[src/rtl/axis_chirp_sequencer_if.sv]
// Configuration, control and status bundle between a burst controller
// (master) and the chirp sequencer (slave).
interface axis_chirp_sequencer_if #(
    parameter int CNT_WIDTH    = 24,
    parameter int NCHIRP_WIDTH = 16
);
    logic [CNT_WIDTH-1:0]    cfg_period;
    logic [CNT_WIDTH-1:0]    cfg_ramp_len;
    logic [NCHIRP_WIDTH-1:0] cfg_nchirps;
    logic [3:0]              cfg_nfft;
    logic                    start;
    logic                    stop;
    logic                    frame_done;
    logic                    err_nsmall;

    logic                    ramp;
    logic [3:0]              nfft;
    logic                    busy;
    logic                    done;
    logic                    cfg_err;
    logic                    overrun;
    logic [NCHIRP_WIDTH-1:0] chirp_count;
    logic [15:0]             err_count;

    modport master (
        output cfg_period, cfg_ramp_len, cfg_nchirps, cfg_nfft,
        output start, stop, frame_done, err_nsmall,
        input  ramp, nfft, busy, done, cfg_err, overrun, chirp_count, err_count
    );

    modport slave (
        input  cfg_period, cfg_ramp_len, cfg_nchirps, cfg_nfft,
        input  start, stop, frame_done, err_nsmall,
        output ramp, nfft, busy, done, cfg_err, overrun, chirp_count, err_count
    );
endinterface

[src/rtl/axis_chirp_sequencer.sv]
// Chirp burst sequencer: generates period-spaced ramp pulses for a burst of
// chirps, tracks outstanding framer frames and counts framer errors.
//
// state  | meaning
// S_IDLE | waiting for start; configuration checked and latched here
// S_RAMP | ramp high, timer counts down the ramp length
// S_GAP  | ramp low, timer counts down the remainder of the period
// S_DONE | one-cycle burst completion pulse
module axis_chirp_sequencer #(
    parameter int CNT_WIDTH    = 24,
    parameter int NCHIRP_WIDTH = 16
) (
    input logic                   aclk,
    input logic                   areset,
    axis_chirp_sequencer_if.slave bus
);
    typedef enum logic [1:0] {S_IDLE, S_RAMP, S_GAP, S_DONE} state_t;

    state_t                  state_q, state_d;
    logic [CNT_WIDTH-1:0]    period_q, period_d;
    logic [CNT_WIDTH-1:0]    ramp_len_q, ramp_len_d;
    logic [CNT_WIDTH-1:0]    timer_q, timer_d;
    logic [NCHIRP_WIDTH-1:0] nchirps_q, nchirps_d;
    logic [NCHIRP_WIDTH-1:0] chirp_count_q, chirp_count_d;
    logic [3:0]              nfft_q, nfft_d;
    logic [3:0]              pending_q, pending_d;
    logic [15:0]             err_count_q, err_count_d;
    logic                    ramp_q, ramp_d;
    logic                    busy_q, busy_d;
    logic                    done_q, done_d;
    logic                    cfg_err_q, cfg_err_d;
    logic                    overrun_q, overrun_d;

    logic                    cfg_bad;
    logic                    accept;
    logic                    ramp_entry;

    // A period not longer than the ramp would leave no gap cycle to count down.
    assign cfg_bad = (bus.cfg_ramp_len == '0) || (bus.cfg_nchirps == '0) ||
                     (bus.cfg_period <= bus.cfg_ramp_len);

    always_comb begin
        state_d       = state_q;
        period_d      = period_q;
        ramp_len_d    = ramp_len_q;
        timer_d       = timer_q;
        nchirps_d     = nchirps_q;
        chirp_count_d = chirp_count_q;
        nfft_d        = nfft_q;
        pending_d     = pending_q;
        err_count_d   = err_count_q;
        ramp_d        = ramp_q;
        busy_d        = busy_q;
        done_d        = 1'b0;
        cfg_err_d     = 1'b0;
        overrun_d     = overrun_q;
        accept        = 1'b0;
        ramp_entry    = 1'b0;

        if (busy_q && bus.err_nsmall && (err_count_q != 16'hFFFF)) begin
            err_count_d = err_count_q + 16'd1;
        end

        if (bus.stop && ((state_q == S_RAMP) || (state_q == S_GAP))) begin
            state_d = S_IDLE;
            ramp_d  = 1'b0;
            busy_d  = 1'b0;
        end else begin
            case (state_q)
                S_IDLE: begin
                    if (bus.start && !bus.stop) begin
                        if (cfg_bad) begin
                            cfg_err_d = 1'b1;
                        end else begin
                            accept        = 1'b1;
                            period_d      = bus.cfg_period;
                            ramp_len_d    = bus.cfg_ramp_len;
                            nchirps_d     = bus.cfg_nchirps;
                            nfft_d        = bus.cfg_nfft;
                            timer_d       = bus.cfg_ramp_len - CNT_WIDTH'(1);
                            chirp_count_d = NCHIRP_WIDTH'(1);
                            err_count_d   = '0;
                            overrun_d     = 1'b0;
                            ramp_d        = 1'b1;
                            busy_d        = 1'b1;
                            state_d       = S_RAMP;
                        end
                    end
                end
                S_RAMP: begin
                    if (timer_q == '0) begin
                        state_d = S_GAP;
                        ramp_d  = 1'b0;
                        timer_d = period_q - ramp_len_q - CNT_WIDTH'(1);
                    end else begin
                        timer_d = timer_q - CNT_WIDTH'(1);
                    end
                end
                S_GAP: begin
                    if (timer_q != '0) begin
                        timer_d = timer_q - CNT_WIDTH'(1);
                    end else if (chirp_count_q < nchirps_q) begin
                        ramp_entry    = 1'b1;
                        state_d       = S_RAMP;
                        ramp_d        = 1'b1;
                        chirp_count_d = chirp_count_q + NCHIRP_WIDTH'(1);
                        timer_d       = ramp_len_q - CNT_WIDTH'(1);
                        if (pending_q >= 4'd2) begin
                            overrun_d = 1'b1;
                        end
                    end else begin
                        state_d = S_DONE;
                        busy_d  = 1'b0;
                        done_d  = 1'b1;
                    end
                end
                S_DONE: begin
                    state_d = S_IDLE;
                end
                default: begin
                    state_d = S_IDLE;
                end
            endcase
        end

        // The first ramp of a burst counts as one outstanding frame.
        if (accept) begin
            pending_d = 4'd1;
        end else if (bus.stop) begin
            pending_d = '0;
        end else if (ramp_entry && !bus.frame_done) begin
            if (pending_q != 4'hF) begin
                pending_d = pending_q + 4'd1;
            end
        end else if (!ramp_entry && bus.frame_done) begin
            if (pending_q != 4'd0) begin
                pending_d = pending_q - 4'd1;
            end
        end
    end

    always_ff @(posedge aclk) begin
        if (areset) begin
            state_q       <= S_IDLE;
            period_q      <= '0;
            ramp_len_q    <= '0;
            timer_q       <= '0;
            nchirps_q     <= '0;
            chirp_count_q <= '0;
            nfft_q        <= '0;
            pending_q     <= '0;
            err_count_q   <= '0;
            ramp_q        <= 1'b0;
            busy_q        <= 1'b0;
            done_q        <= 1'b0;
            cfg_err_q     <= 1'b0;
            overrun_q     <= 1'b0;
        end else begin
            state_q       <= state_d;
            period_q      <= period_d;
            ramp_len_q    <= ramp_len_d;
            timer_q       <= timer_d;
            nchirps_q     <= nchirps_d;
            chirp_count_q <= chirp_count_d;
            nfft_q        <= nfft_d;
            pending_q     <= pending_d;
            err_count_q   <= err_count_d;
            ramp_q        <= ramp_d;
            busy_q        <= busy_d;
            done_q        <= done_d;
            cfg_err_q     <= cfg_err_d;
            overrun_q     <= overrun_d;
        end
    end

    assign bus.ramp        = ramp_q;
    assign bus.nfft        = nfft_q;
    assign bus.busy        = busy_q;
    assign bus.done        = done_q;
    assign bus.cfg_err     = cfg_err_q;
    assign bus.overrun     = overrun_q;
    assign bus.chirp_count = chirp_count_q;
    assign bus.err_count   = err_count_q;
endmodule

[src/flat_wrapper.sv]
// flat-port wrapper written by rule: the top's interface ports become plain ports
module axis_chirp_sequencer_flat 
#(
    parameter int CNT_WIDTH    = 24,
    parameter int NCHIRP_WIDTH = 16
)
  (aclk, areset, bus_cfg_period, bus_cfg_ramp_len, bus_cfg_nchirps, bus_cfg_nfft, bus_start, bus_stop, bus_frame_done, bus_err_nsmall, bus_ramp, bus_nfft, bus_busy, bus_done, bus_cfg_err, bus_overrun, bus_chirp_count, bus_err_count);
  axis_chirp_sequencer_if #(.CNT_WIDTH(CNT_WIDTH), .NCHIRP_WIDTH(NCHIRP_WIDTH)) bus_i ();
  input logic aclk;
  input logic areset;
  input wire logic [$bits(bus_i.cfg_period)-1:0] bus_cfg_period;
  input wire logic [$bits(bus_i.cfg_ramp_len)-1:0] bus_cfg_ramp_len;
  input wire logic [$bits(bus_i.cfg_nchirps)-1:0] bus_cfg_nchirps;
  input wire logic [$bits(bus_i.cfg_nfft)-1:0] bus_cfg_nfft;
  input wire logic [$bits(bus_i.start)-1:0] bus_start;
  input wire logic [$bits(bus_i.stop)-1:0] bus_stop;
  input wire logic [$bits(bus_i.frame_done)-1:0] bus_frame_done;
  input wire logic [$bits(bus_i.err_nsmall)-1:0] bus_err_nsmall;
  output wire logic [$bits(bus_i.ramp)-1:0] bus_ramp;
  output wire logic [$bits(bus_i.nfft)-1:0] bus_nfft;
  output wire logic [$bits(bus_i.busy)-1:0] bus_busy;
  output wire logic [$bits(bus_i.done)-1:0] bus_done;
  output wire logic [$bits(bus_i.cfg_err)-1:0] bus_cfg_err;
  output wire logic [$bits(bus_i.overrun)-1:0] bus_overrun;
  output wire logic [$bits(bus_i.chirp_count)-1:0] bus_chirp_count;
  output wire logic [$bits(bus_i.err_count)-1:0] bus_err_count;
  assign bus_i.cfg_period = bus_cfg_period;
  assign bus_i.cfg_ramp_len = bus_cfg_ramp_len;
  assign bus_i.cfg_nchirps = bus_cfg_nchirps;
  assign bus_i.cfg_nfft = bus_cfg_nfft;
  assign bus_i.start = bus_start;
  assign bus_i.stop = bus_stop;
  assign bus_i.frame_done = bus_frame_done;
  assign bus_i.err_nsmall = bus_err_nsmall;
  assign bus_ramp = bus_i.ramp;
  assign bus_nfft = bus_i.nfft;
  assign bus_busy = bus_i.busy;
  assign bus_done = bus_i.done;
  assign bus_cfg_err = bus_i.cfg_err;
  assign bus_overrun = bus_i.overrun;
  assign bus_chirp_count = bus_i.chirp_count;
  assign bus_err_count = bus_i.err_count;
  axis_chirp_sequencer #(.CNT_WIDTH(CNT_WIDTH), .NCHIRP_WIDTH(NCHIRP_WIDTH)) u_core (.aclk(aclk), .areset(areset), .bus(bus_i));
endmodule
[config.mk]
export PLATFORM = ihp-sg13g2
export DESIGN_NAME = axis_chirp_sequencer_flat
export DESIGN_NICKNAME = d
export VERILOG_FILES = /design/src/rtl/axis_chirp_sequencer_if.sv /design/src/rtl/axis_chirp_sequencer.sv /design/src/flat_wrapper.sv
export SDC_FILE = /design/constraint.sdc
export NUM_CORES = 1
export LEC_CHECK = 0
export ABC_AREA = 0
export BUFFER_PORTS_ARGS = -buffer_cell sg13g2_buf_2
export CORE_AREA = 20 20 212 215
export CTS_CLUSTER_SIZE = 5
export DETAILED_ROUTE_END_ITERATION = 8
export DIE_AREA = 0 0 232 235
export PLACE_DENSITY_LB_ADDON = 0.25
export SYNTH_ARGS = -nofsm -noshare
export SYNTH_HDL_FRONTEND = slang
export SYNTH_SLANG_ARGS = --single-unit
export TNS_END_PERCENT = 10
[constraint.sdc]
create_clock -name aclk -period 5.7 [get_ports aclk]
set_clock_uncertainty 0.2 [all_clocks]
set_input_delay 0.57 -clock aclk [delete_from_list [all_inputs] [get_ports aclk]]
set_output_delay 0.57 -clock aclk [all_outputs]
set_load 0.01 [all_outputs]
[ihp-sg13g2_excerpts/config.mk]
# Some lines of ihp-sg13g2/config.mk
# A value set with ?= is a default, which the design's own settings replace.
export DONT_USE_CELLS += \
sg13g2_lgcp_1 \
sg13g2_sighold \
sg13g2_slgcp_1 \
sg13g2_dfrbp_2
export MIN_ROUTING_LAYER    ?= Metal2
export MAX_ROUTING_LAYER    ?= Metal5
[ihp-sg13g2_excerpts/tech.lef]
# Some lines of ihp-sg13g2/lef/sg13g2_tech.lef
LAYER Metal2
  TYPE ROUTING ;
  DIRECTION VERTICAL ;
  PITCH 0.48 ;
  WIDTH 0.20 ;
END Metal2
LAYER Metal3
  TYPE ROUTING ;
  DIRECTION HORIZONTAL ;
  PITCH 0.42 ;
  WIDTH 0.20 ;
END Metal3
LAYER Metal4
  TYPE ROUTING ;
  DIRECTION VERTICAL ;
  PITCH 0.48 ;
  WIDTH 0.20 ;
END Metal4
LAYER Metal5
  TYPE ROUTING ;
  DIRECTION HORIZONTAL ;
  PITCH 0.42 ;
  WIDTH 0.20 ;
END Metal5
# Some lines of ihp-sg13g2/lef/sg13g2_stdcell.lef
SITE CoreSite
  CLASS CORE ;
  SIZE 0.48 BY 3.78 ;
END CoreSite
[ihp-sg13g2_excerpts/setRC.tcl]
# Some lines of ihp-sg13g2/setRC.tcl
# kohm/um and pF/um, for estimates until the routed wires are extracted.
set_layer_rc -layer Metal2 -resistance 2.53519E-03 -capacitance 1.69121E-04
set_layer_rc -layer Metal3 -resistance 1.54329E-03 -capacitance 1.82832E-04
set_layer_rc -layer Metal4 -resistance 6.31424E-04 -capacitance 1.66454E-04
set_layer_rc -layer Metal5 -resistance 6.84051E-04 -capacitance 8.57431E-05
set_wire_rc -signal -resistance 2.07259E-03 -capacitance 1.73072E-04
set_wire_rc -clock -resistance 2.48603E-03 -capacitance 1.44812E-04
[ihp-sg13g2_excerpts/cells.lib]
/* Excerpt of the cell library that the flow read, with its values unchanged. Cells: for some kinds
   of gate, the type with the most total area after synthesis (run 1). Some cells of the worst setup
   path after layout (run 1) are included. Delay tables are given for some arcs of that path.
   Further tables are examples, with their first few index points only. Other cells, attributes and
   tables are omitted. */
/* ihp-sg13g2/lib/sg13g2_stdcell_typ_1p20V_25C.lib */
library (sg13g2_stdcell_typ_1p20V_25C) {
  delay_model : table_lookup;
  capacitive_load_unit (1,pf);
  leakage_power_unit : "1pW";
  time_unit : "1ns";
  voltage_unit : "1V";
  input_threshold_pct_fall : 50;
  input_threshold_pct_rise : 50;
  nom_temperature : 25;
  nom_voltage : 1.2;
  output_threshold_pct_fall : 50;
  output_threshold_pct_rise : 50;
  slew_lower_threshold_pct_fall : 20;
  slew_lower_threshold_pct_rise : 20;
  slew_upper_threshold_pct_fall : 80;
  slew_upper_threshold_pct_rise : 80;
  operating_conditions (sg13g2_stdcell_typ_1p20V_25C) {
    process : 1;
    temperature : 25;
    voltage : 1.2;
  }
  power_lut_template (POWER_7x7ds1) {
    variable_1 : input_transition_time;
    variable_2 : total_output_net_capacitance;
  }
  lu_table_template (TIMING_DELAY_7x7ds1) {
    variable_1 : input_net_transition;
    variable_2 : total_output_net_capacitance;
  }
  power_lut_template (passive_POWER_7x1ds1) {
    variable_1 : input_transition_time;
  }
  cell (sg13g2_and2_1) {
    area : 9.072;
    pin (X) {
      direction : "output";
      function : "(A*B)";
      timing () {
        related_pin : "B";
        timing_sense : positive_unate;
        timing_type : combinational;
        cell_fall (TIMING_DELAY_7x7ds1) {
          index_1 ("0.0186, 0.0966, 0.174, 0.3294, 0.6408, 1.263, 2.5074");
          index_2 ("0.001, 0.0234, 0.039, 0.0648, 0.108, 0.18, 0.3");
          values ( \
            "0.0614448, 0.117965, 0.153018, 0.210706, 0.306659, 0.466508, 0.732921", \
            "0.0973659, 0.155017, 0.190214, 0.247848, 0.344, 0.503835, 0.770086", \
            "0.120862, 0.179861, 0.215178, 0.272913, 0.36892, 0.528953, 0.795142", \
            "0.154212, 0.216689, 0.252002, 0.309939, 0.406068, 0.566132, 0.832455", \
            "0.199945, 0.269128, 0.304506, 0.362277, 0.458214, 0.618285, 0.88465", \
            "0.256306, 0.336777, 0.373573, 0.431159, 0.526749, 0.68673, 0.952606", \
            "0.325908, 0.424188, 0.463893, 0.524454, 0.62005, 0.77953, 1.04597" \
          );
        }
      }
    }
    pin (A) {
      direction : "input";
      capacitance : 0.00254256;
      rise_capacitance : 0.00254437;
      fall_capacitance : 0.00254074;
    }
    pin (B) {
      direction : "input";
      capacitance : 0.00253612;
      rise_capacitance : 0.0025895;
      fall_capacitance : 0.00248274;
    }
  }
  cell (sg13g2_buf_1) {
    area : 7.2576;
    pin (X) {
      direction : "output";
      function : "A";
      timing () {
        related_pin : "A";
        timing_sense : positive_unate;
        timing_type : combinational;
        cell_rise (TIMING_DELAY_7x7ds1) {
          index_1 ("0.0186, 0.0966, 0.174, 0.3294, 0.6408, 1.263, 2.5074");
          index_2 ("0.001, 0.0234, 0.039, 0.0648, 0.108, 0.18, 0.3");
          values ( \
            "0.0497009, 0.115315, 0.158891, 0.230819, 0.350969, 0.551218, 0.884669", \
            "0.0829743, 0.149228, 0.192875, 0.26469, 0.385024, 0.585176, 0.91895", \
            "0.103788, 0.170779, 0.214343, 0.286279, 0.406452, 0.606907, 0.940268", \
            "0.132908, 0.202704, 0.246186, 0.317797, 0.437829, 0.63809, 0.971759", \
            "0.172056, 0.249008, 0.292117, 0.363637, 0.483223, 0.683356, 1.01661", \
            "0.224761, 0.315172, 0.358203, 0.429152, 0.5489, 0.747993, 1.08054", \
            "0.295565, 0.406667, 0.45348, 0.525325, 0.64542, 0.845755, 1.1786" \
          );
        }
      }
    }
    pin (A) {
      direction : "input";
      capacitance : 0.00226339;
      rise_capacitance : 0.00229273;
      fall_capacitance : 0.00223405;
    }
  }
  cell (sg13g2_dfrbpq_1) {
    area : 48.9888;
    cell_leakage_power : 510.516;
    pin (Q) {
      direction : "output";
      function : "IQ";
    }
    pin (CLK) {
      direction : "input";
      capacitance : 0.00276968;
      rise_capacitance : 0.00296935;
      fall_capacitance : 0.00253673;
      internal_power () {
        rise_power (passive_POWER_7x1ds1) {
          index_1 ("0.0186, 0.0966, 0.174");
          values ( \
            "0.0110468, 0.0106605, 0.0106869" \
          );
        }
      }
    }
    pin (D) {
      direction : "input";
      capacitance : 0.00141962;
      rise_capacitance : 0.00140953;
      fall_capacitance : 0.00142972;
    }
    pin (RESET_B) {
      direction : "input";
      capacitance : 0.00508666;
      rise_capacitance : 0.00509659;
      fall_capacitance : 0.00507838;
    }
    ff (IQ,IQN) {
      clear : "RESET_B'";
      clocked_on : "CLK";
      next_state : "D";
    }
  }
  cell (sg13g2_mux2_1) {
    area : 18.144;
    cell_leakage_power : 246.339;
    pin (X) {
      direction : "output";
      function : "(!S*A0)+(S*A1)";
      internal_power () {
        related_pin : "S";
        rise_power (POWER_7x7ds1) {
          index_1 ("0.0186, 0.0966");
          index_2 ("0.001, 0.0234");
          values ( \
            "0.00907677, 0.00945737", \
            "0.00898543, 0.00934673" \
          );
        }
      }
    }
    pin (A0) {
      direction : "input";
      capacitance : 0.00278055;
      rise_capacitance : 0.00282301;
      fall_capacitance : 0.00273808;
    }
    pin (A1) {
      direction : "input";
      capacitance : 0.00288461;
      rise_capacitance : 0.0029269;
      fall_capacitance : 0.00284232;
    }
    pin (S) {
      direction : "input";
      capacitance : 0.00505031;
      rise_capacitance : 0.00509659;
      fall_capacitance : 0.00500403;
    }
  }
  cell (sg13g2_o21ai_1) {
    area : 9.072;
    cell_leakage_power : 126.64;
    pin (Y) {
      direction : "output";
      function : "!((A1+A2)*B1)";
    }
    pin (A1) {
      direction : "input";
      capacitance : 0.00337155;
      rise_capacitance : 0.00346418;
      fall_capacitance : 0.00327892;
    }
    pin (A2) {
      direction : "input";
      capacitance : 0.0033406;
      rise_capacitance : 0.00352754;
      fall_capacitance : 0.00315366;
    }
    pin (B1) {
      direction : "input";
      capacitance : 0.00320963;
      rise_capacitance : 0.00329962;
      fall_capacitance : 0.00311964;
    }
  }
}
==> After elaboration in Yosys (flattened, before gate mapping) <==
Index checks and enable logic that the tools add are counted.
{ "classes": {"n_eq_ne": 15, "add_sub_neg": 9, "reduce_logical": 37, "mux": 53, "magnitude_cmp": 3, "bitwise": 5} }
{ "op_table": {"columns": ["cell", "count"], "rows": [
  ["16-bit 2-to-1 mux", 9],
  ["24-bit 2-to-1 mux", 5],
  ["24-bit by 1-bit subtractor with 24-bit output, second input constant", 4],
  ["24-bit one-hot mux with 3 select lines", 1],
  ["24-bit logical NOT", 2],
  ["16-bit by 1-bit adder with 16-bit output, second input constant", 2],
  ["16-bit one-hot mux with 2 select lines", 1],
  ["24-bit <= comparator", 1],
  ["1-bit 2-to-1 mux", 24],
  ["24-bit nonzero test", 1],
  ["24-bit subtractor", 1],
  ["16-bit logical NOT", 1],
  ["16-bit less-than comparator", 1],
  ["4-bit 2-to-1 mux", 4],
  ["16-bit inequality test, second input constant", 1],
  ["2-bit inequality test, second input constant", 7],
  ["6-bit AND reduction", 2],
  ["4-bit nonzero test", 3],
  ["2-bit 2-to-1 mux", 5],
  ["5-bit AND reduction", 2],
  ["2-bit one-hot mux with 4 select lines", 1],
  ["4-bit AND reduction", 2],
  ["4-bit OR reduction", 2],
  ["7-bit AND reduction", 1],
  ["21 further kinds", 39]
]} }
{ "totals": {"reg_bits": 135, "word_cells": 137, "input_bits": 74, "output_inout_bits": 41} }

==> Logic depth before layout (Yosys ltp) <==
Gate-level depths: netlist (run 1).
{ "logic_depth": {"ltp_word": 11, "ltp_mapped": 14, "depth_no_buf": 11} }

==> Least setup slack after synthesis (run 1) <==
No wires, ideal clock.
{ "synth_timing": {"kind": "input to register", "startpoint": "input bus_cfg_ramp_len[0]", "endpoint": "register u_core.ramp_len_q[4]", "setup_slack_ps": 3046, "arrival_time_ps": 2337, "setup_ps": 117, "t_required_ps": 5383, "path_stages": 13, "n_path_buf": 4, "path_cell_list": "buf_2 -> or4_1 -> buf_1 -> nor4_2 -> nand4_1 -> nor3_1 -> nor2b_1 -> nor4_1 -> nand2_1 -> buf_2 -> buf_2 -> mux2_1 -> and2_1"} }
{ "synth_between": {"elab_chain_len": 5, "word_cells_on_any_way": 6, "cone_classes": "1 x order compare; 1 x bitwise; 4 x reduce/logical"} }
{ "synth_rtl": {"columns": ["element", "line", "rtl"], "rows": [
  ["start: declaration", "flat_wrapper.sv:12", "input wire logic [$bits(bus_i.cfg_ramp_len)-1:0] bus_cfg_ramp_len;"],
  ["parallel branches: the longest is 2 deep, another holds 24-bit <= comparator", null, null],
  ["1-bit logical OR *", "axis_chirp_sequencer.sv:39", "assign cfg_bad = (bus.cfg_ramp_len == '0) || (bus.cfg_nchirps == '0) ||"],
  ["1-bit NOT (no source line) *", null, null],
  ["4-bit AND reduction (no source line) *", null, null],
  ["end signal: assignment", "axis_chirp_sequencer.sv:161", "ramp_len_q <= ramp_len_d;"],
  ["end: declaration", "axis_chirp_sequencer.sv:21", "logic [CNT_WIDTH-1:0] ramp_len_q, ramp_len_d;"]
]} }
Mark *: on every way between the ends.
A chain may end at the register's enable or synchronous reset.

==> Final worst setup path (run 1) <==
{ "layout_timing": {"startpoint": "input bus_cfg_ramp_len[0]", "endpoint": "register u_core.ramp_len_q[12]"} }
Same word-level chain as after synthesis.

==> Cells and area after synthesis (run 1), for the excerpt's cell types <==
{ "synth_cell_usage": {"columns": ["cell_type", "count", "total_area_um2"], "rows": [
  ["dfrbpq_1", 135, 6613.5],
  ["mux2_1", 67, 1215.6],
  ["o21ai_1", 102, 925.3],
  ["and2_1", 79, 716.7],
  ["buf_1", 91, 660.4],
  ["types not in the excerpt (28)", 825, 8091.1],
  ["total", 1299, 18222.7]
]} }

==> Cell delays on the worst setup path of the routed design (run 1) <==
Extracted parasitics: loads include the wires, and delays are computed at the effective capacitance, not at the whole load.
{ "layout_path_start": {"kind": "input to register", "port_arrival_ns": 0.5700} }
{ "layout_path_arcs": {"columns": ["cell_type", "arc", "edges", "wire_delay_in_ns", "in_slew_ns", "fanout", "output_load_pF", "arc_delay_ns"], "rows": [
  ["buf_2", "A -> X", "fall -> fall", 0.0000, 0.0001, 7, 0.0309, 0.0922],
  ["or4_1", "A -> X", "fall -> fall", 0.0003, 0.0586, 4, 0.0224, 0.2824],
  ["nor4_2", "D -> Y", "fall -> rise", 0.0003, 0.1092, 5, 0.0339, 0.2908],
  ["nand4_1", "A -> Y", "rise -> fall", 0.0009, 0.3333, 3, 0.0239, 0.3676],
  ["nor3_1", "C -> Y", "fall -> rise", 0.0007, 0.3186, 3, 0.0135, 0.2588],
  ["nor2b_1", "B_N -> Y", "rise -> rise", 0.0001, 0.2360, 3, 0.0179, 0.2389],
  ["nor4_1", "A -> Y", "rise -> fall", 0.0004, 0.1645, 3, 0.0117, 0.1220],
  ["nand2_1", "B -> Y", "fall -> rise", 0.0001, 0.0810, 2, 0.0067, 0.0668],
  ["buf_1", "A -> X", "rise -> rise", 0.0000, 0.0829, 8, 0.0474, 0.2096],
  ["buf_1", "A -> X", "rise -> rise", 0.0010, 0.1979, 5, 0.0370, 0.2133],
  ["buf_1", "A -> X", "rise -> rise", 0.0009, 0.1568, 8, 0.0435, 0.2213],
  ["buf_1", "A -> X", "rise -> rise", 0.0014, 0.1824, 8, 0.0396, 0.2173],
  ["mux2_1", "S -> X", "rise -> fall", 0.0007, 0.1671, 1, 0.0039, 0.1998],
  ["and2_1", "B -> X", "fall -> fall", 0.0000, 0.0387, 1, 0.0028, 0.0754]
]} }
{ "layout_path_end": {"arrival_time_ns": 3.4332, "t_required_ns": 5.7460, "setup_slack_ns": 2.3128} }

==> results of run 1 <==
## worst paths after layout
path | cells after the start | end | slack (ns)
worst max-delay path | 14 | u_core.ramp_len_q[12] | 2.31
worst min-delay path | 2 | u_core.timer_q[13] | 0.1
worst max register to register | 13 | u_core.timer_q[6] | 2.53
worst min register to register | 2 | u_core.timer_q[13] | 0.1
## logic make-up after synthesis
kind of cell    after synthesis  share of synthesized area, %
compound gates              249                          13.8
buf+inv                     166                          6.43
other cells                   1                        0.0398
simple gates                569                          27.9
flops                       135                          36.3
xor+xnor                    112                          8.92
mux                          67                          6.67
## final cells by class
class | count | area share [%]
Multi-Input combinational cell | 997 | 48.9
Sequential cell | 135 | 31.0
Clock buffer | 49 | 7.05
Timing Repair Buffer | 175 | 6.92
Tie cell | 135 | 4.59
Inverter | 56 | 1.43
Clock inverter | 7 | 0.178
## placed cells by master, fill, tap and decap left out, types with 39 or more instances in the layout
cell type / Yosys / layout
nand2b_1: 62 / 62
xor2_1: 51 / 51
tiehi: 1 / 135
xnor2_1: 61 / 61
buf_2: 16 / 114
nor2b_1: 52 / 52
and2_1: 79 / 79
a21oi_1: 77 / 77
o21ai_1: 102 / 102
buf_1: 91 / 61
dfrbpq_1: 135 / 135
nor2_1: 127 / 127
inv_1: 56 / 63
mux2_1: 67 / 67
nand2_1: 82 / 82
nor3_1: 39 / 39
## sequential cells by signal, summed over array words and instances, names as in the netlist
name / count
u_core.bus.chirp_count: 16
u_core.bus.busy: 1
u_core.bus.err_count: 16
u_core.state_q: 2
u_core.period_q: 24
u_core.bus.ramp: 1
u_core.pending_q: 4
u_core.bus.nfft: 4
u_core.nchirps_q: 16
u_core.bus.overrun: 1
u_core.bus.done: 1
u_core.timer_q: 24
u_core.bus.cfg_err: 1
u_core.ramp_len_q: 24
## power groups by stage
stage | combinational [mW] | sequential (mW) | clock, mW
after floorplan | 0.367 | 1.36 | 0
after global placement | 0.451 | 1.38 | 0
after detailed placement | 0.456 | 1.38 | 0
after CTS | 0.459 | 1.37 | 1.20
after global routing | 0.514 | 1.37 | 1.25
final | 0.465 | 1.37 | 1.19
## worst max-delay path: stages
cell and delay, ns:
buf_2 0.09, or4_1 0.28, nor4_2 0.29, nand4_1 0.37, nor3_1 0.26, nor2b_1 0.24
nor4_1 0.12, nand2_1 0.07, buf_1 0.21, buf_1 0.21, buf_1 0.22, buf_1 0.22
mux2_1 0.20, and2_1 0.08
## layer usage
metal / up-vias / GRT usage [%]
Metal5: - / 0
Metal4: 2 / 0
Metal3: 202 / 14.6
Metal2: 4127 / 23.1
Metal1: 4880 / -
## per-stage QoR
step           hold slack [ns]  cells  area (um^2)  utilization [%]
3_5_place_dp            0.0925   1498        19800             54.7
3_3_place_gp            0.0894   1498        19800             54.7
5_1_grt                  0.119   1554        21300             59.0
2_1_floorplan           0.0733   1433        19200                -
4_1_cts                 0.0989   1554        21300             59.0
6_report                0.0956   1554        21300             59.0
==> summary.md, run 1 <==
| Metric | Value |
|---|---|
| Outcome | complete, but fails checks |
| Violated checks | max-fanout violations |
| Register bit total from synthesis | 135 |
| Post-CTS setup buffers | 0 |
| Die W | between 200 and 250 um |
| Clock root cell | buf_8 |
| Layout Nets | 1,623 |
| CORE AREA | about 0.036 mm^2 |
| Max-slew headroom | 82.2% |
| # port buffers | 114 |
| Switching power | 0.651 mW |
| Register area share after synthesis | approximately 36% |
| H-tree levels | 5 |
| Tot Pwr | about 3.0 mW |
| Clock sinks | about 140 |
| Static leakage power | 1040 nW |
| CP Data Arrival Time | 3.43 ns |
| Reg area | about 0.0066 mm^2 |
| DR vias/cell | around 5.9 |
| Drt wl/cell | about 25 um |
| GP Congestion | around 0.52 |
| Leading area contributor after synthesis | dfrbpq_1 |
| Synth-to-Final Area Change | 17.1% |
| Top cell type's share of synthesized area | around 36% |
| Metal4 wire length | around 1100 um |
| Initial Utilization | 50.3% |
| Yosys warns | 1 |
| Clock Path Buffers | 3 |
| VDD IR max | between 7 and 8 mV |
| Well Taps | 0 |
| Worst skew pair latency | 0.38 ns |
| Final wirelength | 38,100 um |
| RR Startpoint | u_core.timer_q[0] |
| Required time worst endpoint | around 5.8 ns |
| Die area | roughly 0.055 mm^2 |
| # resized after CTS | 0 |
| MaxCap Viol Count | 0 |
| Fin crit share | 59.4% |
| DRT antenna net count | 0 |
| Vias | 9,211 |
| GRT overflow | 0 |
| Wl on Metal2 | around 20,000 um |
| Setup_tns | 0 ns |
| Post-Place Setup Slack | 1.97 ns |
| Nature of the critical path endpoint | flop |
| Largest net degree at the start of global routing | 17 |
| Synth cell types | 33 |
| CP Max Fanout | 8 |
| Worst hold path class | flop to flop |
| Comb power frac | between 15 and 20% |
| Share of layout cells above drive strength 1 | ~11% |
| Switching share of power | a little over a fifth |
| Pre-antenna DRT Iters | 4 |
| Die height | around 240 um |
| Post-DP HPWL | roughly 30,000 um |
| Metal3 Wirelength | between 15,000 and 20,000 um |
| Top_reg_cell synth | dfrbpq_1 |
| Synth top area cells | dfrbpq_1, mux2_1, o21ai_1 |
| CP startpoint | bus_cfg_ramp_len[0] |
| CP startpoint kind | input port |
| Area of the mapped netlist | 0.0182 mm^2 |
| Clk slew on worst S/H paths | 0.03 ns |
| CTS tree | built |
| Placement Rows | 50 |
| Sequential power share | between 40% and 50% |
| Ant. Diodes | 0 |
| Num ports | ~120 |
| Final setup viols | 0 |
| Clock power frac | around two fifths |
| Syn Inst Count | 1,299 |
| First-pass GRT wire length | 59,700 um |
| RSZ-0062 raised after global routing | no |
| Setup slack after layout | approximately 2.3 ns |
| Cell Int Power | around 2.4 mW |
| Top Layer Used | Metal5 |
| Iteration-0 DRC Markers | between 400 and 500 |
| Most frequent cell after synthesis | dfrbpq_1 |
| GRT Total Usage | a little under a tenth |
| Worst slew pin tran | 0.446 ns |
| Top post-synthesis cells by count | dfrbpq_1, nor2_1, o21ai_1 |
| Synthesized area per cell | between 10 and 15 um^2 |
| Num CTS Buffers | 49 |
| Final min period | approximately 3.4 ns |
| Hold path startpoint | u_core.timer_q[13] |
| Critical path type | input port to flop |
| Multi-input gate area | 0.0104 mm^2 |
| Max-fanout violation count | 1 |
| Slew Viols, Final | 0 |
| Pwr dens | roughly 140 mW/mm^2 |
| # fillers | between 1,500 and 2,000 |
| Vias in the first global route | ~9,300 |
| Quantity of hold-fixing buffers added after cts | 0 |
| Fmax | approximately 300 MHz |
| Initial antenna violation count | 0 |
| DRC Markers | 0 |
| Final hold violation count | 0 |
(Power assumes the default switching activity.)
==> inputs of run 2 (changes only) <==
--- a/config.mk
+++ b/config.mk
@@ -5,12 +5,12 @@
 export SDC_FILE = /design/constraint.sdc
 export NUM_CORES = 1
 export LEC_CHECK = 0
-export ABC_AREA = 0
+export ABC_AREA = 1
 export BUFFER_PORTS_ARGS = -buffer_cell sg13g2_buf_2
-export CORE_AREA = 20 20 212 215
+export CORE_AREA = 20 20 204 207
 export CTS_CLUSTER_SIZE = 5
 export DETAILED_ROUTE_END_ITERATION = 8
-export DIE_AREA = 0 0 232 235
+export DIE_AREA = 0 0 224 227
 export PLACE_DENSITY_LB_ADDON = 0.25
 export SYNTH_ARGS = -nofsm -noshare
 export SYNTH_HDL_FRONTEND = slang
==> constraint.sdc (replaced) <==
create_clock -name aclk -period 2.9 [get_ports aclk]
set_clock_uncertainty 0.2 [all_clocks]
set_input_delay 0.29 -clock aclk [delete_from_list [all_inputs] [get_ports aclk]]
set_output_delay 0.29 -clock aclk [all_outputs]
set_load 0.01 [all_outputs]
==> summary.md, run 2 <==
| Metric | Value |
|---|---|
| Synth cell types | 37 |
| Final setup viols | 46 |
| Outcome | complete, but fails checks |
| Initial antenna violation count | 0 |
| CP startpoint | u_core.timer_q[1] |
| Final wirelength | about 41,000 um |
| Die height | around 230 um |
| Most frequent cell after synthesis | inv_1 |
| GP Congestion | between 0.5 and 0.6 |
| Syn Inst Count | about 1,300 |
| Synth-to-Final Area Change | 40.1% |
| Largest net degree at the start of global routing | 17 |
| First-pass GRT wire length | approximately 60,000 um |
| Well Taps | 0 |
| Clock sinks | approximately 140 |
| Yosys warns | 1 |
| Pre-antenna DRT Iters | 5 |
| MaxCap Viol Count | 0 |
| VDD IR max | approximately 9.7 mV |
| R2R Setup Slk | -0.30 ns |
| Vias | 10,200 |
| Biggest regs | u_core.period_q (24), u_core.ramp_len_q (24), u_core.timer_q (24) |
| Static leakage power | 792 nW |
| Cell mode on critical path | buf_1 |
| Worst skew pair latency | 0.37 ns |
| Slew Viols, Final | 0 |
| Drt wl/cell | roughly 22 um |
| Post-Place Setup Slack | -0.183 ns |
| Synthesized area per cell | 12.9 um^2 |
| Placement Rows | 48 |
| Reg area | 0.00662 mm^2 |
| Comb power frac | 29.6% |
| Top post-synthesis cells by count | inv_1, a21oi_1, o21ai_1 |
| Sequential power share | around 39% |
| Post-route cell area | between 0.02 and 0.025 mm^2 |
| # fillers | about 1,600 |
| Switching power | 2.05 mW |
| Max-fanout violation count | 1 |
| Commonest non-fill, non-tap cell in the layout | buf_1 |
| Clk slew on worst S/H paths | 0.03 ns |
| Violated checks | max-fanout violations, negative setup slack |
| Clock root cell | buf_8 |
| CORE AREA | between 0.03 and 0.04 mm^2 |
| H-tree levels | 5 |
| GRT Total Usage | under 10% |
| Setup slack after layout | -0.302 ns |
| RSZ-0062 raised after global routing | yes |
| Metal2 global-route usage | 24.5% |
| GRT overflow | 0 |
| Worst hold stages | 3 |
| Area of the mapped netlist | 0.0166 mm^2 |
| Die W | 224 um |
| Hold path startpoint | bus_cfg_ramp_len[17] |
| Metal3 Resource Use GR | about 16% |
| Final hold violation count | 0 |
| Die area | approximately 0.051 mm^2 |
| CP max-delay cell | dfrbpq_2 |
| Cell Int Power | 5.50 mW |
| DRC Markers | 0 |
| Placed Instances | ~1,700 |
| Top_reg_cell synth | dfrbpq_1 |
| DR vias/cell | 5.50 |
| Num ports | approximately 120 |
| Iteration-0 DRC Markers | approximately 550 |
| Clock Path Buffers | 3 |
| Layout Nets | slightly below 2,000 |
| Switching share of power | approximately 27% |
| Initial Utilization | 49.8% |
| Num CTS Buffers | slightly below 50 |
| DRT antenna net count | 0 |
| Synth top area cells | dfrbpq_1, a21oi_1, o21ai_1 |
| RR Endpoint | u_core.timer_q[3] |
| Ant. Diodes | 0 |
| Slowest Stage Delay on Critical Path | approximately 0.19 ns |
| Tot Pwr | roughly 7.6 mW |
| # port buffers | 114 |
| CTS tree | built |
| Post-DP HPWL | about 29,000 um |
| DP Area | slightly below 0.02 mm^2 |
| CP Data Arrival Time | roughly 3.2 ns |
| Worst-case reg-to-reg path depth | 35 |
| Critical path type | flop to flop |
| RR Startpoint | u_core.timer_q[1] |
| Multi-input gate area | around 0.0085 mm^2 |
| Nature of the critical path endpoint | flop |
| Final min period | 3.20 ns |
| CP startpoint kind | flop |
| Register bit total from synthesis | roughly 140 |
| Max-slew headroom | 82.8% |
| Leading area contributor after synthesis | dfrbpq_1 |
| Fin crit share | 110% |
| Worst hold path class | input port to flop |
| Pwr dens | 325 mW/mm^2 |
| Top cell type's share of synthesized area | between 30% and 40% |
| Share of layout cells above drive strength 1 | 18.0% |
| Metal4 GRT Util | less than 1% |
| Vias in the first global route | 9,732 |
| Register area share after synthesis | between 30% and 40% |
| Commonest cells after routing, fill and taps aside | buf_1, inv_1, a21oi_1 |
| Worst slew pin tran | between 0.4 and 0.5 ns |
| Fmax | between 300 and 400 MHz |
| Required time worst endpoint | roughly 2.9 ns |
| GRT Max-Usage Layer | Metal2 |
| Hold Path Sink | u_core.ramp_len_q[17] |
| CP Max Fanout | 3 |
| Clock power frac | between 30% and 40% |
| Non-Filler Instances | approximately 1,900 |
-- run 2: final cells by class --
| class | count | area share (%) |
|---|---|---|
| inverters | 202 | 4.94 |
| repair buffers | 435 | 19.4 |
| tie cells | 135 | 4.21 |
| multi-input cells | 898 | 36.4 |
| clock inverters | 7 | 0.164 |
| clock buffers | 49 | 6.47 |
| flip-flops and latches | 135 | 28.4 |
-- run 2: timing repair --
item | 4_1_cts | 5_1_grt
setup buffers | 0 | 88
hold buffers | 65 | 0
setup endpoints to repair | 15 | 126
gates resized for setup | 2 | 73
pin swaps | 1 | 19
hold endpoints to repair | 67 | 0
-- run 2: stage by stage --
stage	util [%]	hold WS (ns)	setup TNS (ns)
floorplan	-	0.0667	0
global placement	58.9	0.0762	-2.34
detailed placement	58.9	0.0783	-12.58
CTS	66.7	0.00203	-0.00141
global route	69.7	0.0179	-17.56
finish	69.7	0.0246	-7.94
-- run 2: metal layers --
metal / vias to the layer above / wire (um) / part of all wire [%]
Metal5: - / 20 / 0.049
Metal4: 6 / 2200 / 5.4
Metal3: 362 / 17400 / 43
Metal2: 4511 / 21000 / 52
Metal1: 5356 / - / -
-- run 2: power by group through the flow --
| stage | sequential (mW) | combinational [mW] | clock, mW |
|---|---|---|---|
| 2_1_floorplan | 2.94 | 1.08 | 0 |
| 6_report | 2.96 | 2.24 | 2.36 |
| 3_5_place_dp | 2.97 | 1.60 | 0 |
| 4_1_cts | 2.95 | 1.66 | 2.38 |
| 5_1_grt | 2.97 | 2.43 | 2.48 |
| 3_3_place_gp | 2.96 | 1.56 | 0 |
-- run 2: worst max-delay path: cells and delay by family, from the launching register on --
kind / cells / cell delay (ns)
compound gates: 3 / 0.25
flops: 1 / 0.19
simple gates: 4 / 0.38
buf+inv: 28 / 2.03
-- run 2: cells by family after synthesis --
family | synth area share [%]
and+or+nand+nor | 25.8
AOI/OAI and AO/OA | 20.2
buffers and inverters | 9.92
DFF | 39.9
xor gates and xnor gates | 4.20
other | 0.0437
-- run 2: worst max-delay path by stage --
| stage | endpoint | depth (start not counted) |
|---|---|---|
| 2_1_floorplan | u_core.bus.chirp_count[11] | 31 |
| 3_3_place_gp | u_core.pending_q[1] | 29 |
| 3_5_place_dp | u_core.pending_q[1] | 29 |
| 4_1_cts | u_core.pending_q[3] | 32 |
| 5_1_grt | u_core.timer_q[3] | 35 |
| 6_report | u_core.timer_q[3] | 35 |
